$ cat config.mk
export PLATFORM = asap7
export DESIGN_NAME = uart_rx_fifo
export DESIGN_NICKNAME = d
export VERILOG_FILES = /design/src/rtl/uart_rx_fifo.sv
export SDC_FILE = /design/constraint.sdc
export NUM_CORES = 1
export LEC_CHECK = 0
export BUFFER_PORTS_ARGS = -buffer_cell BUFx3_ASAP7_75t_R
export CAP_MARGIN = 15
export CORE_AREA = 1 1 13.1 13.3
export CORNER = BC
export DETAILED_ROUTE_END_ITERATION = 6
export DIE_AREA = 0 0 14.1 14.3
export PLACE_DENSITY = 0.83
export SYNTH_ARGS = -nofsm -noshare
export SYNTH_HDL_FRONTEND = slang
export SYNTH_SLANG_ARGS = --single-unit
$ cat constraint.sdc
# times in ps, capacitances in fF
create_clock -name clk -period 250 [get_ports clk]
set_clock_uncertainty 20 [all_clocks]
set_input_delay 12.5 -clock clk [delete_from_list [all_inputs] [get_ports clk]]
set_output_delay 12.5 -clock clk [all_outputs]
set_load 0.5 [all_outputs]
$ cat src/rtl/uart_rx_fifo.sv
// Buffered 8N1 UART receiver: synchronised rx line, mid-bit sampling FSM and a show-ahead byte
// FIFO with sticky framing / overrun flags.
module uart_rx_fifo #(
  parameter int unsigned CLKS_PER_BIT = 868,
  parameter int unsigned FIFO_DEPTH   = 8
) (
  input  logic                             clk,
  input  logic                             rst_n,
  input  logic                             rx,
  input  logic                             rd_en,
  input  logic                             clear_err,
  output logic [7:0]                       rx_byte,
  output logic                             rx_byte_ready,
  output logic [$clog2(FIFO_DEPTH+1)-1:0]  count,
  output logic                             frame_err,
  output logic                             overrun
);

  localparam int unsigned CntW   = $clog2(CLKS_PER_BIT);
  localparam int unsigned PtrW   = $clog2(FIFO_DEPTH);
  localparam int unsigned CountW = $clog2(FIFO_DEPTH + 1);

  localparam logic [CntW-1:0]   HalfBit  = CntW'(CLKS_PER_BIT / 2 - 1);
  localparam logic [CntW-1:0]   FullBit  = CntW'(CLKS_PER_BIT - 1);
  localparam logic [CountW-1:0] FullCnt  = CountW'(FIFO_DEPTH);

  localparam logic [1:0] StIdle  = 2'd0;
  localparam logic [1:0] StStart = 2'd1;
  localparam logic [1:0] StData  = 2'd2;
  localparam logic [1:0] StStop  = 2'd3;

  // ---------------------------------------------------------------------------
  // Input synchroniser and edge history
  // ---------------------------------------------------------------------------
  logic       rx_meta_q, rx_sync_q, rx_prev_q;
  logic [1:0] sync_vld_q;

  // rx_prev is held low until the synchroniser has flushed its reset value, so a line that is
  // low through reset is never mistaken for a falling edge.
  always_ff @(posedge clk or negedge rst_n) begin
    if (!rst_n) begin
      rx_meta_q  <= 1'b1;
      rx_sync_q  <= 1'b1;
      rx_prev_q  <= 1'b0;
      sync_vld_q <= 2'b00;
    end else begin
      rx_meta_q  <= rx;
      rx_sync_q  <= rx_meta_q;
      rx_prev_q  <= rx_sync_q & sync_vld_q[1];
      sync_vld_q <= {sync_vld_q[0], 1'b1};
    end
  end

  // ---------------------------------------------------------------------------
  // Receive FSM
  // ---------------------------------------------------------------------------
  logic [1:0]      state_q, state_d;
  logic [CntW-1:0] cnt_q, cnt_d;
  logic [2:0]      idx_q, idx_d;
  logic [7:0]      shift_q, shift_d;
  logic            expired, start_det, push_req, frame_evt;

  assign expired   = (cnt_q == '0);
  assign start_det = ~rx_sync_q & rx_prev_q;

  always_comb begin
    state_d   = state_q;
    cnt_d     = cnt_q;
    idx_d     = idx_q;
    shift_d   = shift_q;
    push_req  = 1'b0;
    frame_evt = 1'b0;
    if (!expired) cnt_d = cnt_q - CntW'(1);
    case (state_q)
      StIdle: begin
        if (start_det) begin
          cnt_d   = HalfBit;
          state_d = StStart;
        end
      end
      StStart: begin
        if (expired) begin
          if (rx_sync_q) begin
            state_d = StIdle;
          end else begin
            cnt_d   = FullBit;
            idx_d   = 3'd0;
            state_d = StData;
          end
        end
      end
      StData: begin
        if (expired) begin
          shift_d[idx_q] = rx_sync_q;
          cnt_d          = FullBit;
          if (idx_q == 3'd7) state_d = StStop;
          else               idx_d   = idx_q + 3'd1;
        end
      end
      StStop: begin
        if (expired) begin
          push_req  = rx_sync_q;
          frame_evt = ~rx_sync_q;
          state_d   = StIdle;
        end
      end
      default: state_d = StIdle;
    endcase
  end

  always_ff @(posedge clk or negedge rst_n) begin
    if (!rst_n) begin
      state_q <= StIdle;
      cnt_q   <= '0;
      idx_q   <= 3'd0;
      shift_q <= 8'h00;
    end else begin
      state_q <= state_d;
      cnt_q   <= cnt_d;
      idx_q   <= idx_d;
      shift_q <= shift_d;
    end
  end

  // ---------------------------------------------------------------------------
  // FIFO
  // ---------------------------------------------------------------------------
  logic [7:0]        mem_q [FIFO_DEPTH];
  logic [PtrW-1:0]   wr_ptr_q, wr_ptr_d, rd_ptr_q, rd_ptr_d;
  logic [CountW-1:0] count_q, count_d;
  logic [7:0]        head_q, head_d;
  logic              do_pop, do_push, drop;
  logic              frame_err_q, frame_err_d, overrun_q, overrun_d;

  assign do_pop  = rd_en & (count_q != '0);
  assign do_push = push_req & ((count_q != FullCnt) | do_pop);
  assign drop    = push_req & ~do_push;

  always_comb begin
    wr_ptr_d = do_push ? wr_ptr_q + PtrW'(1) : wr_ptr_q;
    rd_ptr_d = do_pop  ? rd_ptr_q + PtrW'(1) : rd_ptr_q;
    count_d  = count_q;
    if (do_push && !do_pop)      count_d = count_q + CountW'(1);
    else if (!do_push && do_pop) count_d = count_q - CountW'(1);
    // The new head may be the byte being written this very cycle.
    if (count_d == '0)                          head_d = 8'h00;
    else if (do_push && (wr_ptr_q == rd_ptr_d)) head_d = shift_q;
    else                                        head_d = mem_q[rd_ptr_d];
    frame_err_d = (frame_err_q & ~clear_err) | frame_evt;
    overrun_d   = (overrun_q & ~clear_err) | drop;
  end

  always_ff @(posedge clk) begin
    if (do_push) mem_q[wr_ptr_q] <= shift_q;
  end

  always_ff @(posedge clk or negedge rst_n) begin
    if (!rst_n) begin
      wr_ptr_q    <= '0;
      rd_ptr_q    <= '0;
      count_q     <= '0;
      head_q      <= 8'h00;
      frame_err_q <= 1'b0;
      overrun_q   <= 1'b0;
    end else begin
      wr_ptr_q    <= wr_ptr_d;
      rd_ptr_q    <= rd_ptr_d;
      count_q     <= count_d;
      head_q      <= head_d;
      frame_err_q <= frame_err_d;
      overrun_q   <= overrun_d;
    end
  end

  assign rx_byte       = head_q;
  assign rx_byte_ready = (count_q != '0);
  assign count         = count_q;
  assign frame_err     = frame_err_q;
  assign overrun       = overrun_q;

endmodule
Yosys cells after proc, flatten, opt, wreduce, memory -nomap -nowiden:

Memories as Yosys holds them, arrays and structs flattened.
Cells that the tools add are included.

* register bits after elaboration: 48
* memories: 1
* bits of input ports: 5
* RAM bits: 64
* logic and storage cells: 95
* output and inout bits: 15

Memories
* mem_q: depth 8, width 8, rd ports 1, clocked after Yosys merged registers in 0, wr ports 1, RTL line 128 `logic [7:0] mem_q [FIFO_DEPTH];`

* multiplexer cells: 32
* reduce and logical (&&, ||, !) cells: 14
* add/sub/neg operators: 6
* bitwise gates (word level): 13
* equal/unequal tests: 13
* $lt $le $gt $ge: 2

Operators with widths (number)
* 10-bit two-way mux: 5
* 10-bit one-hot mux with 3 select lines: 1
* 8-bit two-way mux: 2
* 3-bit two-way mux: 5
* 2-bit inequality test, second input constant: 7
* 2-bit two-way mux: 6
* 10-bit logical NOT: 1
* 5-bit AND reduction: 2
* 10-bit by 1-bit subtractor with 10-bit output, second input constant: 1
* 3-bit by 1-bit adder with 3-bit output, second input constant: 3
* 8-bit bitwise mux: 1
* 4-bit two-way mux: 2
* 2-bit one-hot mux with 4 select lines: 1
* 1-bit AND: 7
* 1-bit two-way mux: 7
* 3-bit one-hot mux with 2 select lines: 1
* 4-bit by 1-bit adder with 4-bit output, second input constant: 1
* 2-bit == test, second input constant: 2
* 1-bit logical AND: 4
* 4-bit logical NOT: 1
* 3-bit by 4-bit less-than comparator with 1-bit output, second input constant: 1
* 4-bit inequality test, second input constant: 1
* 4-bit nonzero test: 1
* 4-bit by 1-bit subtractor with 4-bit output, second input constant: 1
* other kinds (11): 16

Longest topological paths before layout:

* depth in word-level cells: 10
* depth in mapped cells: 10
* gate-level depth less buffers: 8

Least setup slack after synthesis:

Ideal clock, no wire load.

* kind: flip-flop to flip-flop
* start: register count_q[1], in the netlist count[1]
* end: register head_q[5], in the netlist rx_byte[5]
* clock period less this slack: 275.5 ps
* library setup time: 5.2 ps
* setup slack: -25.5 ps
* cell stages (with the launch flop): 10
* required time: 224.8 ps
* arrival: 250.4 ps
* cells stage by stage: DFFASRHQNx1 AND4x2 NOR2x2 XNOR2x1 INVx2 OR4x1 AO21x2 BUFx6f OA211x2 OA21x2

RTL lines
* start, declared: RTL line 130 `logic [CountW-1:0] count_q, count_d;`
* start signal, assigned: RTL line 168 `count_q <= count_d;`
* 4-bit nonzero test *: RTL line 135 `assign do_pop = rd_en & (count_q != '0);`
* 1-bit AND *: RTL line 135
* 3-bit two-way mux *: RTL line 141 `rd_ptr_d = do_pop ? rd_ptr_q + PtrW'(1) : rd_ptr_q;`
* net rd_ptr_d[0]: RTL line 129 `logic [PtrW-1:0] wr_ptr_q, wr_ptr_d, rd_ptr_q, rd_ptr_d;`
* branches (longest 2 deep; another with memory 8 x 8 bit)
* 8-bit two-way mux *: RTL line 147 `else if (do_push && (wr_ptr_q == rd_ptr_d)) head_d = shift_q;`
* 8-bit two-way mux *: RTL line 146 `if (count_d == '0) head_d = 8'h00;`
* net head_d[5]: RTL line 131 `logic [7:0] head_q, head_d;`
* end signal, assigned: RTL line 162 `head_q <= 8'h00;`
* end signal, assigned: RTL line 169 `head_q <= head_d;`
* end, declared: RTL line 131

Mark *: on every way through the listed nets, which the timed path passes.
A chain may end at the register's enable or synchronous reset.

Worst setup path after layout:

* start: register count_q[3], in the netlist count[3]
* end: register head_q[1], in the netlist rx_byte[1]

* word-level cells in the longest chain between the ends: 10

Ends and longest elaborated chain
* 4-bit nonzero test: RTL line 135
* 1-bit AND: RTL line 135
* 1-bit OR: RTL line 136 `assign do_push = push_req & ((count_q != FullCnt) | do_pop);`
* 1-bit AND: RTL line 136
* 1-bit logical NOT: RTL line 144 `else if (!do_push && do_pop) count_d = count_q - CountW'(1);`
* 1-bit logical AND: RTL line 144
* 4-bit two-way mux: RTL line 144
* 4-bit two-way mux: RTL line 143 `if (do_push && !do_pop) count_d = count_q + CountW'(1);`
* 4-bit logical NOT: RTL line 146
* 8-bit two-way mux *: RTL line 146
* net head_d[1]: RTL line 131

The timed path passes the listed nets; every way through them passes the cells marked *.

==> reports/results.ini <==
[timing]
whs_ps=0.898
rsz0062_at_grt=yes
fin_crit_sh_pct=103
fmax_mhz=3890
setup_slack_ps=-6.96
setup_viol_count_final=8
worst_pin_slew_ps=158
relSlewSlack_pct=50.5
finalSetupTns_ps=-45.1
slew_violations=0
period_needed_ps=257
hold_violations=0

[synthesis]
avgSynthCellArea_um2=0.142
synth_seq_area_share_pct=46.3
synth_top_area_share_pct=23.4
synth_largest_area_cell=DFFHQNx1
syn_inst=560
syn-cell-area_um2=79.6
synth-seq-cells=112
ys_warn_count=1
ys.flop_type=DFFHQNx1
yosysUniqueCellTypes=34
synth.area.top_cells=DFFHQNx1 23%, DFFASRHQNx1 23%, AND2x2 8.8%
synthArstFlopShare_pct=42.9

[clock_network]
cts_sinks=112
cts_tree=done
numCtsBuffers=9
htreeDepth=3
root_buffer=BUFx4
clock_latency_ps=53
clockBufferDepth=2
clk_pin_slew_ps=27

[drt]
m3_length_um=822
firstDrtPassIters=4
drc_errors=0
vias=5301
drt-total-wl_mm=1.49
ant_nets=0
wl_m4_um=108
wire_per_inst_um=1.95
wl_m2_um=536
drt-initial-drc-count=46
routed_via_density=6.94

[power]
power_frac_clock_pct=20.6
design_power_total_mw=2.19
netSwitchingPower_uw=705
swShare_pct=32.3
power_density_nw_per_um2=23600
pwr-share-seq_pct=35.9
comb_power_share_pct=43.5
intPower_mw=1.48
ir_worst_vdd_mv=6.68
leakage_nw=58.4

[placement]
placed_cells=718
io_buffers=19
place_ws_ps=-3.73
place_area_um2=86.9
place_congestion=0.555
dp_hpwl_mm=1.03

[critical_path]
start_kind=flip-flop
cp_data_required_time_ps=269
crit_arrival_ps=275
setup.worst_path.end_class=flip-flop
critical_path_class=flip-flop to flip-flop
path_max_fanout=6

[finish]
areaGrowthSynthToFinish_pct=16.4
fin_util_pct=63.4
multi_input_area_um2=39.7
antenna_cells=0
final_cell_area_um2=92.7
final.fill_count=687
stdcell_count=764
fin_nets=674
drive_gt1_share_pct=41.1
seqCellArea_um2=36.9

[die]
start_util_pct=54.4
die-area_um2=202
ios=20
row_count=45
core_area_um2=146
fp.dieH_um=14.3
die_w_um=14.1

[global_routing]
grt_start_max_net_pins=49
grt_overflow_total=0
grt_pass1_wl_mm=2.40
grt_pass1_vias=4993
grt_usage_pct=9.23

[status]
violations=negative setup slack
status=finished, violations left

[min_path]
worstHoldPathType=input port to flip-flop

[job]
drv_cap=0

==> power by group through the flow <==
stage / sequential, mW / combinational [mW] / clock [mW]
6_report: 0.784 / 0.951 / 0.450
5_1_grt: 0.787 / 0.982 / 0.471
4_1_cts: 0.783 / 0.942 / 0.451
3_5_place_dp: 0.807 / 0.900 / 0
3_3_place_gp: 0.805 / 0.887 / 0
2_1_floorplan: 0.817 / 0.709 / 0
==> metal layers <==
metal	up-vias	share of wire [%]	GRT usage [%]
M1	2068	-	-
M2	2942	36	19.5
M3	259	55	20.5
M4	32	7.2	2.62
M5	0	1.6	1.90
M6	0	0	0
M7	-	0	0
==> cell usage in the layout (no fill, tap or decap), types with 3 or more instances in the layout <==
cell type	instances
AND3x1	15
OA211x2	11
OR3x2	5
NOR2x1	21
DFFHQNx1	64
OR4x1	6
AO21x1	29
OR3x1	12
NAND2x2	4
BUFx2	18
NOR2x2	8
OR2x2	3
XNOR2x2	10
OA21x2	30
OA222x2	16
BUFx4	9
TIEHIx1	49
XOR2x2	5
AND2x2	79
DFFASRHQNx1	48
AND4x1	7
AOI21x1	60
NAND2x1	31
INVx1	44
BUFx6f	5
BUFx3	57
==> critical path: stages, from the launching register on <==
cell and delay, ps:
DFFASRHQNx1 47, AND4x2 34, NOR2x2 12, XNOR2x1 24
OR4x1 32, AO21x2 28, BUFx3 18, NOR2x1 7
OA21x2 17
==> path summary, 6_finish.rpt <==
kind / start / cells past startpoint / slack [ps] / end
setup / recovery: count[3] / 8 / -7 / rx_byte[1]
hold / removal: rd_en / 7 / 0.9 / count[3]
setup reg to reg: count[3] / 8 / -7 / rx_byte[1]
hold reg to reg: rx_meta_q / 1 / 11 / rx_sync_q
max in group asynchronous: rst_n / 4 / 145 / rx_meta_q
min in group asynchronous: rst_n / 4 / 2 / cnt_q[3]
==> cell usage after synthesis (3+ instances only) <==
cell type / n
OA222x2: 16
AND5x1: 4
AND4x1: 7
XOR2x2: 5
AO21x1: 28
OR4x1: 6
OA211x2: 11
NOR2x1: 28
OA21x2: 28
OR3x1: 17
BUFx2: 32
XNOR2x2: 10
NAND2x1: 34
INVx1: 44
AND3x1: 17
AND2x2: 80
DFFASRHQNx1: 48
AOI21x1: 60
DFFHQNx1: 64
OR2x2: 3
==> area by class of cell <==
| class | instances | share of cell area [%] |
|---|---|---|
| inverters | 45 | 2.14 |
| repair buffers | 81 | 7.71 |
| clock buffers | 12 | 2.06 |
| multi-input cells | 371 | 42.8 |
| well taps | 90 | 2.83 |
| clock inverters | 4 | 0.393 |
| tie cells | 49 | 2.31 |
| flip-flops and latches | 112 | 39.8 |
==> state kept, by name, summed over array words and instances, names as in the netlist <==
signal / count
cnt_q: 10
count: 4
frame_err: 1
idx_q: 3
mem_q: 64
overrun: 1
rd_ptr_q: 3
rx_byte: 8
rx_meta_q: 1
rx_prev_q: 1
rx_sync_q: 1
shift_q: 8
state_q: 2
sync_vld_q: 2
wr_ptr_q: 3
==> logic make-up after synthesis <==
group / after synthesis / share of synthesized area, %
compound gates: 149 / 21.5
xor+xnor: 16 / 3.24
buf+inv: 80 / 5.90
flops: 112 / 46.3
other cells: 1 / 0.0549
simple gates: 202 / 23.0
==> repair_timing <==
item | 4_1_cts | 5_1_grt
setup endpoints to repair | 43 | 56
endpoints found under the hold margin | 62 | 0
pin swaps | 3 | 8
cloned | 3 | 1
setup buffers | 5 | 3
hold buffers | 18 | 0
resized for setup | 7 | 14
Power figures use the tool's default switching activity.
